--- src/rtl/mem_cache_stage.sv ---
// mem_cache_stage: direct-mapped, one-word-per-line cache for the MEM pipeline
// stage. Load hits return data in the same cycle. Load misses stall and refill
// the line from main memory. Stores are write-through and write-no-allocate:
// a store updates the line only when it already holds that address.
//
// Ports:
//   clk, rst_n               clock, asynchronous active-low reset
//   MemRead, MemWrite        load / store request (held by upstream while stall=1)
//   ALUResult, writeData     byte address (word aligned) and store data
//   hit, readData            load data valid / load data toward MEM/WB
//   stall                    freeze upstream pipeline
//   mem_req, mem_we          main-memory request / write enable
//   mem_addr, mem_wdata      main-memory word address / store data
//   mem_ready, mem_rdata     main-memory completion pulse / read data
//   hit_count, miss_count    saturating load hit / miss statistics
module mem_cache_stage #(
  parameter int LINES = 16
) (
  input  logic        clk,
  input  logic        rst_n,
  input  logic        MemRead,
  input  logic        MemWrite,
  input  logic [31:0] ALUResult,
  input  logic [31:0] writeData,
  output logic        hit,
  output logic [31:0] readData,
  output logic        stall,
  output logic        mem_req,
  output logic        mem_we,
  output logic [31:0] mem_addr,
  output logic [31:0] mem_wdata,
  input  logic        mem_ready,
  input  logic [31:0] mem_rdata,
  output logic [15:0] hit_count,
  output logic [15:0] miss_count
);

  localparam int IDX_W = $clog2(LINES);
  localparam int TAG_W = 30 - IDX_W;

  typedef enum logic [1:0] {IDLE, READ, WRITE, DONE} state_e;

  state_e            state_q, state_d;
  logic              was_read_q, was_read_d;
  logic [LINES-1:0]  valid_q;
  logic [TAG_W-1:0]  tag_mem  [LINES];
  logic [31:0]       data_mem [LINES];
  logic [15:0]       hit_cnt_q, miss_cnt_q;

  logic [IDX_W-1:0]  idx;
  logic [TAG_W-1:0]  tag;
  logic              lookup_hit;
  logic              hit_inc, miss_inc;
  logic              line_wr, refill;
  logic [31:0]       line_wdata;

  assign idx        = ALUResult[IDX_W+1:2];
  assign tag        = ALUResult[31:IDX_W+2];
  assign lookup_hit = valid_q[idx] && (tag_mem[idx] == tag);

  // Upstream holds the address and data steady during a stall, so memory
  // address/data can be driven straight from the inputs.
  assign mem_addr   = ALUResult & 32'hFFFF_FFFC;
  assign mem_wdata  = writeData;
  assign hit_count  = hit_cnt_q;
  assign miss_count = miss_cnt_q;

  always_comb begin
    state_d    = state_q;
    was_read_d = was_read_q;
    hit        = 1'b0;
    readData   = 32'h0;
    stall      = 1'b0;
    mem_req    = 1'b0;
    mem_we     = 1'b0;
    hit_inc    = 1'b0;
    miss_inc   = 1'b0;
    line_wr    = 1'b0;
    refill     = 1'b0;
    line_wdata = writeData;
    unique case (state_q)
      IDLE: begin
        if (MemWrite) begin
          // Store: update the line only on a hit (no allocate), then go
          // write through to memory.
          stall      = 1'b1;
          line_wr    = lookup_hit;
          was_read_d = 1'b0;
          state_d    = WRITE;
        end else if (MemRead) begin
          if (lookup_hit) begin
            hit      = 1'b1;
            readData = data_mem[idx];
            hit_inc  = 1'b1;
          end else begin
            stall      = 1'b1;
            miss_inc   = 1'b1;
            was_read_d = 1'b1;
            state_d    = READ;
          end
        end
      end
      READ: begin
        mem_req = 1'b1;
        stall   = 1'b1;
        if (mem_ready) begin
          line_wr    = 1'b1;
          refill     = 1'b1;
          line_wdata = mem_rdata;
          state_d    = DONE;
        end
      end
      WRITE: begin
        mem_req = 1'b1;
        mem_we  = 1'b1;
        stall   = 1'b1;
        if (mem_ready) state_d = DONE;
      end
      DONE: begin
        // The refilled line is already in the array, and the index is still
        // held by upstream, so the load data is read back from the line.
        if (was_read_q) begin
          hit      = 1'b1;
          readData = data_mem[idx];
        end
        state_d = IDLE;
      end
      default: state_d = IDLE;
    endcase
    // Reset must quiet the outputs immediately, even while a load is
    // presented to the (now empty) cache.
    if (!rst_n) begin
      hit      = 1'b0;
      readData = 32'h0;
      stall    = 1'b0;
    end
  end

  always_ff @(posedge clk or negedge rst_n) begin
    if (!rst_n) begin
      state_q    <= IDLE;
      was_read_q <= 1'b0;
      valid_q    <= '0;
      hit_cnt_q  <= 16'h0;
      miss_cnt_q <= 16'h0;
    end else begin
      state_q    <= state_d;
      was_read_q <= was_read_d;
      if (refill) valid_q[idx] <= 1'b1;
      if (hit_inc && (hit_cnt_q != 16'hFFFF)) hit_cnt_q <= hit_cnt_q + 16'h1;
      if (miss_inc && (miss_cnt_q != 16'hFFFF)) miss_cnt_q <= miss_cnt_q + 16'h1;
    end
  end

  // Tag/data arrays carry no reset; the valid bits alone qualify them.
  always_ff @(posedge clk) begin
    if (line_wr && rst_n) data_mem[idx] <= line_wdata;
    if (refill && rst_n)  tag_mem[idx]  <= tag;
  end

endmodule

--- config.mk ---
export PLATFORM = ihp-sg13g2
export DESIGN_NAME = mem_cache_stage
export DESIGN_NICKNAME = d
export VERILOG_FILES = /design/src/rtl/mem_cache_stage.sv
export SDC_FILE = /design/constraint.sdc
export NUM_CORES = 1
export LEC_CHECK = 0
export BUFFER_PORTS_ARGS = -buffer_cell sg13g2_buf_2
export CORE_MARGIN = 25
export CORE_UTILIZATION = 35
export DETAILED_ROUTE_END_ITERATION = 8
export SETUP_SLACK_MARGIN = 0.05
export SYNTH_ARGS = -nofsm -noshare
export SYNTH_HDL_FRONTEND = slang
export SYNTH_SLANG_ARGS = --single-unit
--- constraint.sdc ---
create_clock -name clk -period 3.92 [get_ports clk]
set_input_delay 0.196 -clock clk [delete_from_list [all_inputs] [get_ports clk]]
set_output_delay 0.196 -clock clk [all_outputs]
set_load 0.02 [all_outputs]
### After elaboration in Yosys (flattened, before gate mapping)

Memory sizes are Yosys's and may differ from the RTL's.
Index checks and enable logic that the tools add are counted.

* memories kept: 2
* memory bits (writable): 928
* word-level logic and storage cells: 77
* output and inout bits: 132
* flip-flop bits (word level): 51

Memory list
* data_mem: depth 16, width 32, rd ports 1, clocked after memory_dff 0, wr ports 1, RTL line 47 `logic [31:0] data_mem [LINES];`
* tag_mem: depth 16, width 26, rd ports 1, clocked after memory_dff 0, wr ports 1, RTL line 46 `logic [TAG_W-1:0] tag_mem [LINES];`

* reductions and logical operators: 11
* order comparisons: 2
* bitwise logic cells: 1
* $add $sub $neg: 2
* mux-type cells: 44
* equal/unequal tests: 10

Operators with widths (count)
* $mux 32: 7
* $pmux 32 s2: 1
* $add 16x1->16 const B: 2
* $ne 16x16->1 const B: 2
* $eq 26x26->1: 1
* $mux 1: 26
* $or 16x16->16: 1
* $mux 2: 4
* $logic_and 1x1->1: 6
* $ne 3x3->1 const B: 2
* $pmux 1 s2: 3
* $pmux 2 s3: 1
* $reduce_and 3->1: 2
* $lt 4x5->1 const B: 1
* $bmux 1 s4: 1
* $demux 1 s4: 1
* $eq 2x2->1 const B: 2
* $ge 4x1->1 const B: 1
* $eq 2x1->1 const B: 1
* $logic_not 2->1: 1
* $ne 2x1->1 const B: 1
* $ne 2x2->1 const B: 1
* $reduce_bool 2->1: 1
* $reduce_or 2->1: 1

### Depth between registers and ports, before layout

Gate-level depths: netlist (run 1).

* word-level depth: 8
* depth in mapped cells: 17

### Worst setup path before layout (run 1)

OpenSTA, ideal clock, no wires.

* kind: input to register
* from: in ALUResult[3]
* to: mem data_mem[0][10]
* path buffers: 7
* stages on the path: 16
* arrival time: 2.017 ns
* path slack: 1.785 ns
* required time: 3.802 ns
* cell sequence: buf_8 buf_16 buf_8 mux2_1 mux4_1 xor2_1 nor4_1 a22oi_1 nor4_2 nand4_1 buf_4 buf_16 a21o_1 buf_8 buf_16 mux2_1

* word-level cells in the longest chain between the ends: 8
* elaborated cells on any way between the ends: 10

RTL lines
* start: declaration: RTL line 23 `input logic [31:0] ALUResult,`
* $mem_v2 16x26 or $bmux 1 s4 (tied branches)
* $eq 26x26->1 or $mux 1 (tied branches): RTL line 59 `assign lookup_hit = valid_q[idx] && (tag_mem[idx] == tag);`
* $logic_and 1x1->1: RTL line 59
* $mux 1: RTL line 83 `if (MemWrite) begin`
* $pmux 1 s2: RTL line 81 `unique case (state_q)`
* $logic_and 1x1->1: RTL line 157 `if (line_wr && rst_n) data_mem[idx] <= line_wdata;`
* $mux 1: RTL line 157
* $mux 1 (not written as such): RTL line 157
* end: declaration: RTL line 47

Parallel ways exist; a longest one is shown, timed or not. The select of a mux whose other input is x is not followed.

### Worst setup path in the final report (run 1)

* from: in ALUResult[3]
* to: out readData[16]

* word-level cells in the longest chain between the ends: 8
* elaborated cells on any way between the ends: 12

RTL lines
* $mem_v2 16x26 or $bmux 1 s4 (tied branches)
* $eq 26x26->1 or $mux 1 (tied branches): RTL line 59
* $logic_and 1x1->1: RTL line 59
* $mux 32: RTL line 91 `if (lookup_hit) begin`
* $mux 32: RTL line 90 `end else if (MemRead) begin`
* $mux 32: RTL line 83
* $pmux 32 s2 *: RTL line 81
* $mux 32 *: RTL line 132 `if (!rst_n) begin`
* end: declaration: RTL line 26 `output logic [31:0] readData,`

Mark *: on every way between the ends. The rest lies on a longest branch, timed or not. The select of a mux whose other input is x is not followed.

==> results of run 1 <==
worst max-delay path, stage by stage:
cell and delay, ps:
buf_2 150, buf_2 200, buf_1 330, buf_1 300
buf_1 260, buf_1 300, buf_1 320, buf_1 300
buf_1 300, mux4_1 210, mux4_1 210, and2_1 90
buf_2 90
layout by cell type (no fill, tap or decap), types with 2 or more instances in the layout:
| cell | n |
|---|---|
| a221oi_1 | 9 |
| a21oi_2 | 9 |
| buf_2 | 298 |
| and3_1 | 5 |
| mux4_1 | 236 |
| nor4_1 | 7 |
| buf_4 | 18 |
| nand2b_1 | 33 |
| and2_1 | 40 |
| o21ai_1 | 35 |
| nor2b_1 | 10 |
| mux2_1 | 1059 |
| nand3_1 | 42 |
| nor2_1 | 44 |
| inv_1 | 43 |
| and4_1 | 11 |
| tiehi | 928 |
| nor3_1 | 20 |
| buf_8 | 12 |
| nand2_1 | 56 |
| dfrbpq_1 | 979 |
| nand3b_1 | 2 |
| dlygate4sd3_1 | 31 |
| xnor2_1 | 34 |
| or2_1 | 3 |
| a22oi_1 | 17 |
| nand4_1 | 19 |
| a21oi_1 | 12 |
| tielo | 2 |
| buf_16 | 178 |
| buf_1 | 336 |
| a21o_1 | 4 |
| xor2_1 | 24 |
cells by family (layout without fill, tap and decap cells):
family / Yosys count / count (layout) / synth area share, %
flops: 979 / 979 / 55.9
simple gates: 297 / 297 / 3.12
other cells: 2 / 931 / 0.0169
compound gates: 86 / 86 / 1.08
mux: 1295 / 1295 / 32.9
buf+inv: 460 / 917 / 5.97
xor+xnor: 58 / 58 / 0.982
metrics by stage:
step,hold WS (ps),total power [mW]
final,66.1,28.8
after global routing,4.15,29.7
after CTS,0.0658,28.9
after detailed placement,277,19.1
after global placement,273,19.0
after floorplan,259,18.4
cell type report:
cell class	count	area, um^2
timing repair buffer	695	6190
multi-input combinational	1736	32600
antenna	1	5.44
fill	13700	141000
inverter	44	241
sequential	979	48000
clock buffer	178	8070
tie	930	6750
worst max path at each step:
stage / startpoint / slack [ps] / endpoint
final: ALUResult[3] / 450 / readData[16]
after global routing: ALUResult[3] / 170 / readData[12]
after CTS: ALUResult[3] / 400 / readData[16]
after detailed placement: ALUResult[2] / 170 / data_mem[4][9]$_DFFE_PP_
after global placement: ALUResult[2] / 180 / data_mem[4][4]$_DFFE_PP_
after floorplan: ALUResult[3] / 1790 / data_mem[0][10]$_DFFE_PP_
report_power, final:
part           switching [mW]  internal (mW)
sequential              0.540           15.8
combinational            1.08           1.62
clock                    3.21           6.61
total                    4.83           24.0
state kept, by name, indices dropped and copies added (netlist names):
name and cells:
miss_count 16, was_read_q 1, state_q 2, data_mem 512, tag_mem 416, valid_q 16
hit_count 16
layer usage:
metal / track usage [%] / vias up
Metal1: - / 14300
Metal2: 16.3 / 12700
Metal3: 12.3 / 205
Metal4: 0.0125 / 0
Metal5: 0 / -
==> impl_results.md, run 1 <==
* Count leader, synth: mux2_1
* Max Clk Rate at 288 MHz
* Power per cell area at 283 nW/um^2
* Util after Layout at 41.9%
* CP required at 3720 ps
* # rows at 130
* TNS Setup at 0 ps
* Placed inst area at 93300 um^2
* CTS max path bufs at 4
* Setup CP Type: in -> out
* Fin crit period at 3470 ps
* Layout area overhead at 18.8%
* Port Buffers at 228
* Top cell type by total area after synthesis: dfrbpq_1
* DR WL Metal4 at 1430 um
* Initial DRC Count at 940
* Die area at 297000 um^2
* Setup Viol. Count Final at 0
* Synth Warn # at 1
* Worst skew pair latency at 430 ps
* ANT nets after route at 0
* GPL Wtd Cong at 0.511
* Largest net degree at the start of global routing at 17
* Die Width at 545 um
* Max-fanout violation count at 1
* Max cap viols at 0
* Final hold vios at 0
* Leak pwr at 9540 nW
* Slew headroom at 64.2%
* Metal2 WL at 85700 um
* Sequential fraction of the synthesis area at 55.9%
* Reg-to-reg slack, setup at 910 ps
* GRT Util Overall at 7.07%
* CTS H-Tree Depth at 5
* First-pass GRT wire length at 241000 um
* Worst hold path depth at 2
* Setup ws final at 448 ps
* Die H at 545 um
* CTS tree: built
* Routed via count at 27200
* Synth cell count leaders: 1059 x mux2_1, 979 x dfrbpq_1, 272 x buf_1, 236 x mux4_1, 75 x buf_8
* Syn_area_per_cell at 27.0 um^2
* Mapped Area at 85700 um^2
* Failing checks: max-fanout violations
* Share of cells above drive strength 1 at 11.4%
* Clock Sinks at 979
* Final instance area at 102000 um^2
* Worst r2r src: tag_mem[11][21]$_DFFE_PP_
* Post-synthesis cell count at 3177
* Place WS at 170 ps
* Status: complete, but fails checks
* Period utilization at 88.6%
* Worst Hold End: tag_mem[4][25]$_DFFE_PP_
* Cts bufs inserted at 172
* Routed wire length at 165000 um
* Top sig layer: Metal4
* Post-CTS Setup Inserts at 0
* Residual DRC at 0
* Initial core utilization at 35.3%
* Yosys cell types at 38
* Skew final at 38.6 ps
* Ports at 233
* FF+latch count, synth at 979
* Placed Instances at 4353
* Worst-Margin Slew at 898 ps
* Initial antenna violation count at 0
* Worst-path clk slew at 20 ps
* Crit path launch type: input port
* Reg2Reg Capture Point: data_mem[4][9]$_DFFE_PP_
* DR WL/cell at 36.1 um
* Crit end category: primary output
* Final non-filler cell total at 4563
* Worst Hold Launch: ALUResult[31]
* Core area at 243000 um^2
* # hold bufs at CTS at 24
* CP arrival at 3280 ps
* Prevailing post-synth register cell: dfrbpq_1
* Vias per cell at 5.96
* Grt ovf at 0
* RSZ-0062 raised after global routing: false
* Final net count at 4659
* R2r worst-path depth at 12
* Worst hold path class: in -> reg
* Post-cts sizing count at 0
* Number of global-route vias before repair at 30100
* Synth area leaders: dfrbpq_1 56%, mux2_1 22%, mux4_1 10%
* Max-slew violation count at 0
* Metal3 WL at 77600 um
* CTS Root Cell: buf_16
* Well Taps at 0
* DRT Pass-1 Iters at 5
* Synth top area share at 55.9%
* CP Max Fanout at 8
* Peak supply drop at 6730 uV
* Dpl hpwl at 121000 um
Note: power is estimated with default switching activity, not from simulation.
==> run 2: changes to the inputs <==
- PLACE_DENSITY: unset -> 0.54
==> run 2 against run 1 <==
The run still ends with max-fanout violations unresolved. Fmax is 3.7% higher. Sequential share of layout area is 0.43 points lower. Count of clock-buffer cells in the layout stayed put. Wire length is 2.2% higher. Non-clock buffer count is 3 higher. Worst hold slack better by 26 ps. Critical path depth is 2 lower. Utilization is 0.38 points higher. Register-to-register slack better by 280 ps. First-iteration DRC count is 8.1% higher. Critical path type unchanged. Largest cell class unchanged.
==> impl_results.md, run 2 (synthesis results as in run 1) <==
* Max-slew violation count at 0 (unchanged)
* Fin crit period at 3350 ps (-125 ps)
* Residual DRC at 0 (unchanged)
* CTS max path bufs at 4 (unchanged)
* Initial DRC Count at 1016 (+8.1%)
* Worst path slowest cell: buf_1
* Metal2 WL at 89100 um (+3.9%)
* Worst path depth at 11 (-2)
* Multi-input gate area at 32600 um^2 (unchanged)
* Skew final at 16.0 ps (-22.6 ps)
* Worst-Margin Slew at 836 ps (-62.3 ps)
* Initial antenna violation count at 2 (+2)
* CP delay by family, top: buffers and inverters
* Crit end category: primary output
* Clock Sinks at 979 (unchanged)
* CTS tree: built
* Share of cells above drive strength 1 at 12.0% (+0.63 points)
* Dpl hpwl at 124000 um (+2.6%)
* Period utilization at 85.4% (-3.2 points)
* Register area at 48000 um^2 (unchanged)
* Buf/Inv on CP at 8 (-2)
* Final net count at 4662 (+0.064%)
* # rows at 130 (unchanged)
* Port Buffers at 228 (unchanged)
* Post-CTS Setup Inserts at 0 (unchanged)
* Grt ovf at 0 (unchanged)
* Max reg flops at 512 (unchanged)
* Power per cell area at 281 nW/um^2 (-0.91%)
* Die area at 297000 um^2 (unchanged)
* Setup Viol. Count Final at 0 (unchanged)
* Core area at 243000 um^2 (unchanged)
* Number of global-route vias before repair at 29800 (-1.0%)
* Routed via count at 27000 (-0.89%)
* CP required at 3720 ps (about the same)
* CP arrival at 3150 ps (-130 ps)
* Well Taps at 0 (unchanged)
* Most frequent cells in the layout: 1059 x mux2_1, 979 x dfrbpq_1, 928 x tiehi
* Ports at 233 (unchanged)
* Fillers at 13800 (+0.43%)
* DRT Pass-1 Iters at 6 (+1)
* GRT Util Overall at 7.20% (+0.14 points)
* Max cap viols at 0 (unchanged)
* Metal3 WL at 77800 um (+0.22%)
* TNS Setup at 0 ps (unchanged)
* Top Registers: data_mem: 512 flops, tag_mem: 416 flops
* Crit-path cells: buf_2 -> buf_2 -> buf_1 -> buf_1 -> buf_1 -> buf_1 -> buf_1 -> mux4_1 -> mux4_1 -> and2_1 -> buf_2
* Setup CP Type: in -> out
* CP Max Fanout at 8 (unchanged)
* Max Clk Rate at 299 MHz (+3.7%)
* Die H at 545 um (unchanged)
* CTS H-Tree Depth at 5 (unchanged)
* Worst hold path depth at 2 (unchanged)
* Slew headroom at 66.7% (+2.5 points)
* Max-fanout violation count at 1 (unchanged)
* R2r worst-path depth at 8 (-4)
* GPL Wtd Cong at 0.509 (-0.51%)
* First-pass GRT wire length at 244000 um (+1.1%)
* Die Width at 545 um (unchanged)
* Cts bufs inserted at 172 (unchanged)
* Worst-path clk slew at 20 ps (about the same)
* Crit path launch type: input port
* Largest net degree at the start of global routing at 17 (unchanged)
* Cell mode on critical path: buf_1
* Failing checks: max-fanout violations
* Final Power at 28.8 mW (about the same)
* CP max stage delay at 430 ps (+100 ps)
* Routed wire length at 168000 um (+2.2%)
* Vias per cell at 5.90 (-0.93%)
* Worst hold path class: in -> reg
* Antenna cells at 0 (-1)
* Peak supply drop at 15500 uV (+130%)
* Worst skew pair latency at 420 ps (about the same)
* ANT nets after route at 0 (unchanged)
* Commonest non-fill, non-tap cell in the layout: mux2_1
* Initial core utilization at 35.3% (unchanged)
* Most flops, register: data_mem
* Status: complete, but fails checks
* RSZ-0062 raised after global routing: false
* DR WL/cell at 36.9 um (+2.1%)
* Layout area overhead at 19.9%
* Final hold vios at 0 (unchanged)
* Leak pwr at 9500 nW (-0.46%)
* CTS Root Cell: buf_16
* DR WL Metal4 at 1460 um (+2.0%)
==> run 2: final timing paths <==
| path | endpoint | slack (ps) | start |
|---|---|---|---|
| min reg2reg | valid_q[8]$_DFFE_PN0P_ | 280 | valid_q[8]$_DFFE_PN0P_ |
| min | tag_mem[3][12]$_DFFE_PP_ | 90 | ALUResult[18] |
| min in group asynchronous | was_read_q$_DFFE_PN0P_ | 420 | rst_n |
| max reg2reg | tag_mem[12][13]$_DFFE_PP_ | 1190 | state_q[1]$_DFFE_PN0P_ |
| max in group asynchronous | miss_count[11]$_DFFE_PN0P_ | 2780 | rst_n |
| max | readData[13] | 570 | ALUResult[2] |
==> run 2: what timing repair did <==
| item | CTS | global route |
|---|---|---|
| hold buffers | 33 | 0 |
| endpoints found under the setup margin | 0 | 0 |
| endpoints found under the hold margin | 46 | 0 |
| gates resized for setup | 0 | 0 |
==> run 2: per-stage QoR <==
step                worst slack, ps  util, %  std cells  hold slack (ps)  area, um^2
detailed placement              402     38.8       4354              274       94200
finish                          573     42.3       4565             91.8      103000
global route                    167     42.3       4565             7.61      103000
global placement                405     38.8       4354              270       94200
floorplan                      1790        -       4105              259       92500
CTS                             381     42.3       4565             1.64      103000
==> run 2: report_power, final <==
group / switching [mW] / internal, mW
sequential: 0.529 / 15.8
clock: 3.21 / 6.61
combinational: 1.08 / 1.63
total: 4.82 / 24.0
==> run 2: area by class of cell <==
type | count | share of cell area, %
clock buffers | 178 | 7.85
inverters | 44 | 0.235
multi-input cells | 1736 | 31.8
flip-flops and latches | 979 | 46.7
tie cells | 930 | 6.57
repair buffers | 698 | 6.94
==> run 2: metal layers <==
| metal | global-route usage [%] | part of all wire, % | up-vias |
|---|---|---|---|
| Metal4 | 0.0153 | 0.87 | 2 |
| Metal5 | 0 | 0.0048 | - |
| Metal2 | 17.0 | 53 | 12400 |
| Metal1 | - | - | 14300 |
| Metal3 | 12.2 | 46 | 188 |
